[src/rtl/pg_sequencer.sv]
// Segment scheduler: buffers motion descriptors, loads them into profile_gen and paces acc_step.
// Optional CLEAR phase (zero position/velocity/accel on start) enabled by `define PG_SEQ_CLEAR_EN.
module pg_sequencer #(
    parameter int unsigned DEPTH = 4,
    parameter int unsigned DIV_W = 16
) (
    input  logic             clk,
    input  logic             rst_n,
    input  logic             seg_valid,
    output logic             seg_ready,
    input  logic [31:0]      seg_v,
    input  logic [31:0]      seg_a,
    input  logic [31:0]      seg_j,
    input  logic [31:0]      seg_steps,
    input  logic [DIV_W-1:0] step_div,
    input  logic             start,
    input  logic             abort,
    output logic             busy,
    output logic             done,
    output logic [7:0]       seg_count,
    output logic [7:0]       pg_param_addr,
    output logic [31:0]      pg_param_in,
    output logic             pg_write_hi,
    output logic             pg_write_lo,
    output logic             pg_acc_step
);
    localparam int unsigned AW = (DEPTH > 1) ? $clog2(DEPTH) : 1;

    typedef enum logic [2:0] {StIdle, StClear, StLoad, StRun, StHalt} state_e;

    state_e            r_state, w_state_nxt;
    logic [2:0]        r_phase, w_phase_nxt;
    logic [DIV_W-1:0]  r_div, w_div_nxt;
    logic [31:0]       r_rem, w_rem_nxt;
    logic [127:0]      r_cur, w_cur_nxt;   // {v, a, j, steps} of the segment being executed
    logic [127:0]      r_mem [DEPTH];
    logic [AW-1:0]     r_rd_ptr, r_wr_ptr;
    logic [AW:0]       r_count, w_count_nxt;

    logic              w_push, w_pop, w_flush, w_step, w_done, w_empty;
    logic [7:0]        w_seg_count_nxt;
    logic [DIV_W-1:0]  w_div_max;
    logic              w_div_hit;
    logic [7:0]        w_addr;
    logic [31:0]       w_data, w_word;
    logic              w_hi, w_lo;

    assign w_push    = seg_valid && seg_ready && !w_flush;
    assign w_empty   = (r_count == '0);
    assign w_div_max = (step_div == '0) ? DIV_W'(1) : step_div;
    assign w_div_hit = (r_div >= w_div_max - DIV_W'(1));

    always_comb begin
        w_state_nxt     = r_state;
        w_phase_nxt     = r_phase;
        w_div_nxt       = r_div;
        w_rem_nxt       = r_rem;
        w_pop           = 1'b0;
        w_flush         = 1'b0;
        w_step          = 1'b0;
        w_done          = 1'b0;
        w_seg_count_nxt = seg_count;
        case (r_state)
            StIdle: begin
                if (abort) begin
                    w_flush = 1'b1;
                end else if (start) begin
                    w_seg_count_nxt = 8'd0;
                    w_phase_nxt     = 3'd0;
                    if (w_empty) begin
                        w_state_nxt = StHalt;
                    end else begin
`ifdef PG_SEQ_CLEAR_EN
                        w_state_nxt = StClear;
`else
                        w_state_nxt = StLoad;
                        w_pop       = 1'b1;
`endif
                    end
                end
            end
`ifdef PG_SEQ_CLEAR_EN
            StClear: begin
                if (abort) begin
                    w_flush     = 1'b1;
                    w_state_nxt = StHalt;
                    w_phase_nxt = 3'd0;
                end else if (r_phase == 3'd2) begin
                    w_state_nxt = StLoad;
                    w_phase_nxt = 3'd0;
                    w_pop       = 1'b1;
                end else begin
                    w_phase_nxt = r_phase + 3'd1;
                end
            end
`endif
            StLoad: begin
                if (abort) begin
                    w_flush     = 1'b1;
                    w_state_nxt = StHalt;
                    w_phase_nxt = 3'd0;
                end else if (r_phase == 3'd5) begin
                    w_phase_nxt = 3'd0;
                    if (r_cur[31:0] == 32'd0) begin
                        // zero-step segment completes without entering RUN
                        w_seg_count_nxt = seg_count + 8'd1;
                        w_state_nxt     = w_empty ? StHalt : StLoad;
                        w_pop           = !w_empty;
                    end else begin
                        w_state_nxt = StRun;
                        w_div_nxt   = '0;
                        w_rem_nxt   = r_cur[31:0];
                    end
                end else begin
                    w_phase_nxt = r_phase + 3'd1;
                end
            end
            StRun: begin
                w_phase_nxt = 3'd0;
                if (abort) begin
                    w_flush     = 1'b1;
                    w_state_nxt = StHalt;
                end else if (r_rem == 32'd0) begin
                    w_seg_count_nxt = seg_count + 8'd1;
                    w_state_nxt     = w_empty ? StHalt : StLoad;
                    w_pop           = !w_empty;
                end else if (w_div_hit) begin
                    w_step    = 1'b1;
                    w_div_nxt = '0;
                    w_rem_nxt = r_rem - 32'd1;
                end else begin
                    w_div_nxt = r_div + DIV_W'(1);
                end
            end
            StHalt: begin
                w_flush = abort;
                if (r_phase == 3'd1) begin
                    w_state_nxt = StIdle;
                    w_phase_nxt = 3'd0;
                    w_done      = 1'b1;
                end else begin
                    w_phase_nxt = r_phase + 3'd1;
                end
            end
            default: begin
                w_state_nxt = StIdle;
                w_phase_nxt = 3'd0;
            end
        endcase
    end

    assign w_cur_nxt = w_pop ? r_mem[r_rd_ptr] : r_cur;

    always_comb begin
        if (w_flush) begin
            w_count_nxt = '0;
        end else begin
            w_count_nxt = r_count + (AW+1)'(w_push) - (AW+1)'(w_pop);
        end
    end

    // Parameter-port outputs are decoded from the next state so writes line up with state cycles.
    always_comb begin
        w_addr = 8'd0;
        w_data = 32'd0;
        w_hi   = 1'b0;
        w_lo   = 1'b0;
        w_word = 32'd0;
        case (w_state_nxt)
            StClear: begin
                w_addr = {5'd0, w_phase_nxt};
                w_hi   = 1'b1;
                w_lo   = 1'b1;
            end
            StLoad: begin
                case (w_phase_nxt[2:1])
                    2'd0:    w_word = w_cur_nxt[127:96];
                    2'd1:    w_word = w_cur_nxt[95:64];
                    default: w_word = w_cur_nxt[63:32];
                endcase
                w_addr = 8'd3 + {6'd0, w_phase_nxt[2:1]};
                w_hi   = w_phase_nxt[0];
                w_lo   = !w_phase_nxt[0];
                w_data = w_phase_nxt[0] ? {32{w_word[31]}} : w_word;
            end
            StHalt: begin
                w_addr = 8'd4 + {7'd0, w_phase_nxt[0]};
                w_hi   = 1'b1;
                w_lo   = 1'b1;
            end
            default: ;
        endcase
    end

    always_ff @(posedge clk) begin
        if (w_push) begin
            r_mem[r_wr_ptr] <= {seg_v, seg_a, seg_j, seg_steps};
        end
    end

    always_ff @(posedge clk or negedge rst_n) begin
        if (!rst_n) begin
            r_state       <= StIdle;
            r_phase       <= 3'd0;
            r_div         <= '0;
            r_rem         <= 32'd0;
            r_cur         <= '0;
            r_rd_ptr      <= '0;
            r_wr_ptr      <= '0;
            r_count       <= '0;
            seg_ready     <= 1'b1;
            busy          <= 1'b0;
            done          <= 1'b0;
            seg_count     <= 8'd0;
            pg_param_addr <= 8'd0;
            pg_param_in   <= 32'd0;
            pg_write_hi   <= 1'b0;
            pg_write_lo   <= 1'b0;
            pg_acc_step   <= 1'b0;
        end else begin
            r_state       <= w_state_nxt;
            r_phase       <= w_phase_nxt;
            r_div         <= w_div_nxt;
            r_rem         <= w_rem_nxt;
            r_cur         <= w_cur_nxt;
            r_count       <= w_count_nxt;
            if (w_flush) begin
                r_rd_ptr <= '0;
                r_wr_ptr <= '0;
            end else begin
                if (w_push) r_wr_ptr <= r_wr_ptr + AW'(1);
                if (w_pop)  r_rd_ptr <= r_rd_ptr + AW'(1);
            end
            seg_ready     <= (w_count_nxt != (AW+1)'(DEPTH));
            busy          <= (w_state_nxt != StIdle);
            done          <= w_done;
            seg_count     <= w_seg_count_nxt;
            pg_param_addr <= w_addr;
            pg_param_in   <= w_data;
            pg_write_hi   <= w_hi;
            pg_write_lo   <= w_lo;
            pg_acc_step   <= w_step;
        end
    end
endmodule

[config.mk]
export PLATFORM = asap7
export DESIGN_NAME = pg_sequencer
export DESIGN_NICKNAME = d
export VERILOG_FILES = /design/src/rtl/pg_sequencer.sv
export SDC_FILE = /design/constraint.sdc
export NUM_CORES = 1
export LEC_CHECK = 0
export BUFFER_PORTS_ARGS = -buffer_cell BUFx2_ASAP7_75t_R
export CORE_ASPECT_RATIO = 2
export CORE_MARGIN = 3
export CORE_UTILIZATION = 55
export CORNER = WC
export DETAILED_ROUTE_END_ITERATION = 12
export HOLD_SLACK_MARGIN = 5.0
export MAX_ROUTING_LAYER = M5
export PLACE_DENSITY = 0.75
export RECOVER_POWER = 50
export SKIP_CTS_REPAIR_TIMING = 1
export SYNTH_ARGS = -nofsm -noshare
export SYNTH_HDL_FRONTEND = slang
export SYNTH_SLANG_ARGS = --single-unit
[constraint.sdc]
# times in ps, capacitances in fF
create_clock -name clk -period 2110 [get_ports clk]
set_input_delay 105.5 -clock clk [delete_from_list [all_inputs] [get_ports clk]]
set_output_delay 105.5 -clock clk [all_outputs]
set_load 5 [all_outputs]
==> results.ini, run 1 <==
[layout]
nNetsFinal=4223
filler_cell_count=4899
diodes=0
drive_above_1_share_pct=22.35
stdcell_area_sq_um=550.1
area_growth_syn_to_layout_pct=6.562

[setup_path]
cp_slowest_cell=AO21x1_ASAP7_75t_R
critPathMostFrequentCell=AND3x1_ASAP7_75t_R
cp_data_required_time_ps=2214
critPathBufInv=2
critPathKind=reg2reg
timing.critical_path.fanout_max=68
path_cells=AND3x1, AND3x1, AND3x1, AO32x1, AO21x1, BUFx5, AOI21x1, OA22x2, AND4x1, BUFx2, AO21x1
timing.critical_path.from_type=register
worst_path_largest_cell_delay_ps=189
end_kind=register
arrival_ps=1191
path_delay_family=compound AO/OA/AOI/OAI gates

[sta]
period_minus_slack_ps=1088
report.final.slew_viol_count=880
setup_tns_ps=0
hold_viol_final=0
post-route-period-util_pct=51.55
setup_ws_ps=1022
slew-limit-headroom_pct=-102.6
timing.final.setup_violations=0
tightest_slew_ps=648.2
grt_setup_unrepaired=no
fin_skew_ps=14.52
clock.fmax_mhz=919.4

[placement]
place_area_sq_um=530.6
finalWeightedCongestion=0.6907
pre_cts_ws_ps=1098
io_buffer_count=197
post-dp-hpwl_microns=7854

[power]
vdd.ir_drop.worst_uv=1687
power.total_w=0.001540
power-per-cell-area_mw_per_mm2=2800
p_leak_nw=5781

[routing]
postRouteAntennaNets=0
detail_route.drc_violations=0
route.detailed.wl_per_inst_microns=2.578
drt_first_iter_violations=896
dr.pass1.iters=6
routed-via-count=33770
wirelength_microns=11400
post_drt_via_cell_ratio=7.640

[min_path]
min_path_type=in2reg

[synth]
yosys.cell_types.count=46
synth.area.top_cells=DFFHQNx1_ASAP7_75t_R 29%, DFFASRHQNx1_ASAP7_75t_R 17%, AO21x1_ASAP7_75t_R 12%, NOR2x1_ASAP7_75t_R 9.1%, OA211x2_ASAP7_75t_R 6.4%
yosys_warnings=1
post-synth-top-area-fraction_pct=28.92
synth_top_flop_cell=DFFHQNx1_ASAP7_75t_R
synthArstFlopShare_pct=31.73
postSynthAreaPerCell_sq_um=0.1335
mappedNetlistArea_sq_um=516.2
synth.cells.most_frequent=715 x AO21x1_ASAP7_75t_R, 537 x NOR2x1_ASAP7_75t_R, 512 x DFFHQNx1_ASAP7_75t_R
synth-seq-cells=750
synth.most_common_cell=AO21x1_ASAP7_75t_R
synth.yosys.seq_area_share_pct=46.40
syn-instance-count=3867
post-synth-top-area-cell=DFFHQNx1_ASAP7_75t_R

[clock_network]
cts.root.buffer_cell=BUFx16f_ASAP7_75t_R
cts_made_buffers=37
cts.htree.levels=2
tritoncts_num_sinks=750
tritoncts=done
cts_max_path_buffers=3
clock_latency_ps=120
clk_transition_reported_paths_ps=25

[floorplanning]
die_x_microns=27.66
fp.coreArea_sq_um=927.3
chipHeight_microns=49.32
initial_standard_cell_utilization_of_the_core_pct=55.67
std_cell_rows=159
die_area_sq_mm=0.001364
num_io_pins=203

[global_route]
grt_pass1_vias=30426
grt_pass1_wl_microns=17170
globalRoute.totalOverflow=0
grt_max_degree=107
grt_use_total_pct=12.65

[outcome]
outcome=finished with violations
violated_checks=slew limit

[flow_run]
cap_violations=0

## cell usage in the layout, fill, tap and decap left out, types with 9 or more instances in the layout
cell,count
OR3x1_ASAP7_75t_R,42
AND4x1_ASAP7_75t_R,31
NAND2x1_ASAP7_75t_R,177
OR2x2_ASAP7_75t_R,24
AND2x2_ASAP7_75t_R,155
AND3x1_ASAP7_75t_R,59
BUFx2_ASAP7_75t_R,224
INVx1_ASAP7_75t_R,366
AND5x1_ASAP7_75t_R,12
OR4x1_ASAP7_75t_R,21
DFFASRHQNx1_ASAP7_75t_R,238
DFFHQNx1_ASAP7_75t_R,512
BUFx5_ASAP7_75t_R,13
OA211x2_ASAP7_75t_R,284
AO21x1_ASAP7_75t_R,715
AOI21x1_ASAP7_75t_R,147
OAI21x1_ASAP7_75t_R,27
TIEHIx1_ASAP7_75t_R,238
BUFx24_ASAP7_75t_R,34
OR5x1_ASAP7_75t_R,23
OA22x2_ASAP7_75t_R,35
XNOR2x2_ASAP7_75t_R,14
XOR2x2_ASAP7_75t_R,9
NOR2x1_ASAP7_75t_R,537
AO221x1_ASAP7_75t_R,9
OA21x2_ASAP7_75t_R,74
## metrics by stage
step                      util [%]  hold WS [ps]  std cells
after floorplan                  -         62.66       4108
after CTS                    59.38         6.044       4419
after detailed placement     57.22         79.53       4351
final                        59.32         22.65       4420
after global placement       57.22         78.95       4351
after global routing         59.32         15.52       4420
## cells by family after synthesis
logic type               after synthesis  share of synthesized area [%]
other                                  2                        0.01695
buffers and inverters                680                          7.799
AND/OR/NAND/NOR                     1091                          18.93
XOR/XNOR                              23                         0.7146
AO/OA/AOI/OAI                       1319                          26.07
flip-flops                           750                          46.40
adder cells (fa/ha/maj)                2                        0.06496
## path summary, 6_finish.rpt
check | startpoint | endpoint | slack, ps | cells past startpoint
worst max-delay path | r_rem[0] | pg_param_in[18] | 1022 | 11
worst min-delay path | seg_steps[31] | r_mem[2][31] | 23 | 2
worst max register to register | r_rem[0] | pg_param_in[18] | 1022 | 11
worst min register to register | r_cur[102] | r_cur[102] | 79 | 1
max in group asynchronous | rst_n | r_cur[107] | 1328 | 4
min in group asynchronous | rst_n | r_cur[16] | 130 | 2
## per-layer routing
layer | routed length [microns] | up-vias | global-route usage (%)
M7 | 0 | - | -
M6 | 0 | 0 | -
M5 | 468 | 0 | 2.751
M4 | 1117 | 194 | 2.486
M3 | 5972 | 1706 | 21.51
M2 | 3837 | 18738 | 20.18
M1 | - | 13132 | -
## power breakdown
group | internal [W] | leakage (nW) | switching [W]
combinational | 0.000324 | 3160 | 0.000251
clock | 0.000154 | 425 | 0.000114
sequential | 0.000590 | 2200 | 0.000102
total | 0.00107 | 5780 | 0.000468
## worst reg2reg max path: cells and delay by family (launching register included)
family          cells  stage delay (ps)
compound gates      5              451
simple gates        4              278
buf+inv             2              243
flops               1              103
## cell type report
| type | count | area (sq um) | share of cell area [%] |
|---|---|---|---|
| clock inverter | 15 | 1.910 | 0.3472 |
| clock buffer | 53 | 18.09 | 3.289 |
| timing repair buffer | 239 | 18.21 | 3.311 |
| tap | 318 | 9.273 | 1.686 |
| sequential | 750 | 239.5 | 43.54 |
| multi-input combinational | 2435 | 236.3 | 42.96 |
| inverter | 367 | 16.10 | 2.926 |
| tie | 243 | 10.63 | 1.932 |
## flip-flops by register name (all words and copies together) (netlist names)
register and count:
pg_write_lo 1, pg_param_in 32, pg_write_hi 1, r_count 3, r_cur 128, r_rd_ptr 2
r_wr_ptr 2, r_mem 512, r_rem 32, seg_count 8, pg_acc_step 1, r_phase 3
done 1, pg_param_addr 3, r_state 3, r_div 16, seg_ready 1, busy 1
Power figures use the tool's default switching activity.
==> inputs of run 2 (changes only) <==
--- a/config.mk
+++ b/config.mk
@@ -13,7 +13,7 @@
 export DETAILED_ROUTE_END_ITERATION = 12
 export HOLD_SLACK_MARGIN = 5.0
 export MAX_ROUTING_LAYER = M5
-export PLACE_DENSITY = 0.75
+export PLACE_DENSITY = 0.78
 export RECOVER_POWER = 50
 export SKIP_CTS_REPAIR_TIMING = 1
 export SYNTH_ARGS = -nofsm -noshare
==> constraint.sdc (replaced) <==
# times in ps, capacitances in fF
create_clock -name clk -period 881 [get_ports clk]
set_input_delay 44.05 -clock clk [delete_from_list [all_inputs] [get_ports clk]]
set_output_delay 44.05 -clock clk [all_outputs]
set_load 5 [all_outputs]
==> run 2 against run 1 <==
Compared with the run above:
- clock power rose to 2.6 times the previous value
- count of clock-buffer cells in the layout is 1 higher
- total power grew 150%
- worst setup slack worse by 960 ps
- die area did not move
- sequential share of layout area fell by 1.9 points
- sequential power is 140% higher
- first-iteration DRC count increased by 16%
- the run still ends with slew limit unresolved
- critical path depth fell by 4
- non-clock buffer count up 304
- via count grew 5.6%
==> results.ini, run 2 (synthesis results as in run 1) <==
[power]
power-per-cell-area_mw_per_mm2=6597  ; +140%
power.total_w=0.003799  ; +150%
p_leak_nw=6196  ; +7.2%
vdd.ir_drop.worst_uv=4379  ; +160%

[clock_network]
clk_transition_reported_paths_ps=23  ; -2 ps
cts_made_buffers=37  ; unchanged
tritoncts=done
clock_latency_ps=120  ; about the same
cts.root.buffer_cell=BUFx16f_ASAP7_75t_R
cts.htree.levels=2  ; unchanged
tritoncts_num_sinks=750  ; unchanged
cts_max_path_buffers=3  ; unchanged

[layout]
drive_above_1_share_pct=27.73  ; +5.4 points
diodes=0  ; unchanged
final-instance-count-excl-fill=4724  ; +6.9%
max_flop_register=r_mem
most_frequent_cells_in_the_layout=714 x AO21x1_ASAP7_75t_R, 537 x NOR2x1_ASAP7_75t_R, 512 x DFFHQNx1_ASAP7_75t_R, 510 x BUFx2_ASAP7_75t_R, 367 x INVx1_ASAP7_75t_R
largest_registers=r_mem x512, r_cur x128
largest_reg_flops=512  ; unchanged
final_common_cell=AO21x1_ASAP7_75t_R
area_growth_syn_to_layout_pct=11.55
nNetsFinal=4527  ; +7.2%
filler_cell_count=4758  ; -2.9%

[placement]
finalWeightedCongestion=0.7057  ; +2.2%
post-dp-hpwl_microns=8459  ; +7.7%
placedCellCount=4397  ; +1.1%
io_buffer_count=197  ; unchanged

[global_route]
grt_use_total_pct=13.25  ; +0.60 points
grt_pass1_wl_microns=17880  ; +4.2%
grt_pass1_vias=31323  ; +2.9%
grt_max_degree=98  ; -8.4%
globalRoute.totalOverflow=0  ; unchanged

[setup_path]
timing.critical_path.fanout_max=76  ; +12%
r2r-start=r_state[1]
arrival_ps=920  ; -271 ps
timing.critical_path.from_type=register
cp_data_required_time_ps=986  ; -1228 ps
rr_worst_depth=7  ; -4
critPathKind=reg2reg
end_kind=register
regToRegSetupSlack_ps=66  ; -957 ps
r2r_end=r_mem[2][74]

[min_path]
worst_hold_launch=abort
min_path_type=in2reg
hold-path-endpoint=r_phase[0]
timing.hold.worst_path_depth=4  ; +2

[sta]
fin_skew_ps=12.06  ; -2.458 ps
slew-limit-headroom_pct=-80.40  ; +22 points
clock.fmax_mhz=1226  ; +33%
hold_viol_final=0  ; unchanged
period_minus_slack_ps=815.5  ; -272.2 ps
tightest_slew_ps=577.3  ; -70.93 ps
post-route-period-util_pct=92.56  ; +41 points
setup_tns_ps=0  ; unchanged
fin_worst_hold_slack_ps=10.77  ; -11.88 ps
grt_setup_unrepaired=no
report.final.slew_viol_count=738  ; -16%
timing.final.setup_violations=0  ; unchanged

[routing]
route.detailed.wl_per_inst_microns=2.569  ; -0.37%
drt_first_iter_violations=1036  ; +16%
wirelength_microns=12130  ; +6.5%
detail_route.drc_violations=0  ; unchanged
postRouteAntennaNets=0  ; unchanged
dr.pass1.iters=4  ; -2
post_drt_via_cell_ratio=7.551  ; -1.2%
routed-via-count=35672  ; +5.6%

[floorplanning]
die_area_sq_mm=0.001364  ; unchanged
die_x_microns=27.66  ; unchanged
fp.coreArea_sq_um=927.3  ; unchanged
std_cell_rows=159  ; unchanged
initial_standard_cell_utilization_of_the_core_pct=55.67  ; unchanged
num_io_pins=203  ; unchanged
chipHeight_microns=49.32  ; unchanged

[flow_run]
cap_violations=0  ; unchanged

[outcome]
violated_checks=slew limit
outcome=finished with violations

-- run 2: metrics by stage --
stage	cell area (sq um)	util [%]	setup WS [ps]
after CTS	557.9	60.17	91.27
final	575.8	62.10	65.50
after detailed placement	534.9	57.69	98.47
after floorplan	526.7	-	59.04
after global routing	575.8	62.10	43.48
after global placement	534.9	57.69	104.5
-- run 2: how the worst max path moves through the flow --
stage                       startpoint              to  slack, ps  depth (start not counted)
after floorplan              r_rem[12]       seg_ready         59                         15
after global placement    step_div[12]       r_rem[24]        105                         11
after detailed placement      r_cur[0]  pg_param_in[1]         98                         11
after CTS                     r_cur[0]  pg_param_in[1]         91                         11
after global routing        r_state[1]    r_mem[2][75]         43                          7
final                       r_state[1]    r_mem[2][74]         66                          7
-- run 2: routing by layer --
metal | wire, microns | vias to the layer above | part of all wire [%] | GRT usage (%)
M6 | 0 | 0 | 0 | -
M7 | 0 | - | 0 | -
M1 | - | 13740 | - | -
M5 | 438 | 0 | 3.6 | 2.953
M3 | 6705 | 2025 | 55 | 23.44
M2 | 3795 | 19699 | 31 | 19.71
M4 | 1195 | 208 | 9.8 | 2.885
-- run 2: final cells by class --
class / instances / area [sq um] / share of cell area, %
multi-input cells: 2435 / 236.4 / 41.05
flip-flops and latches: 750 / 239.5 / 41.60
well taps: 318 / 9.273 / 1.610
inverters: 367 / 16.10 / 2.795
tie cells: 243 / 10.63 / 1.846
clock buffers: 54 / 20.76 / 3.606
clock inverters: 14 / 2.245 / 0.3899
repair buffers: 543 / 40.94 / 7.110
-- run 2: power by group --
group	switching (W)	leakage [nW]	internal [W]	total (W)
registers	0.000247	2200	0.00141	0.00166
clock network	0.000281	489	0.000427	0.000708
logic	0.000636	3510	0.000790	0.00143
total	0.00116	6200	0.00263	0.00380
-- run 2: critical path, cell delays in order (launching register included) --
cell and delay, ps:
DFFASRHQNx1_ASAP7_75t_R 98, INVx1_ASAP7_75t_R 39, NAND2x1_ASAP7_75t_R 42, AO21x1_ASAP7_75t_R 87, AND4x1_ASAP7_75t_R 107, BUFx2_ASAP7_75t_R 252, NOR2x1_ASAP7_75t_R 77, AO21x1_ASAP7_75t_R 47
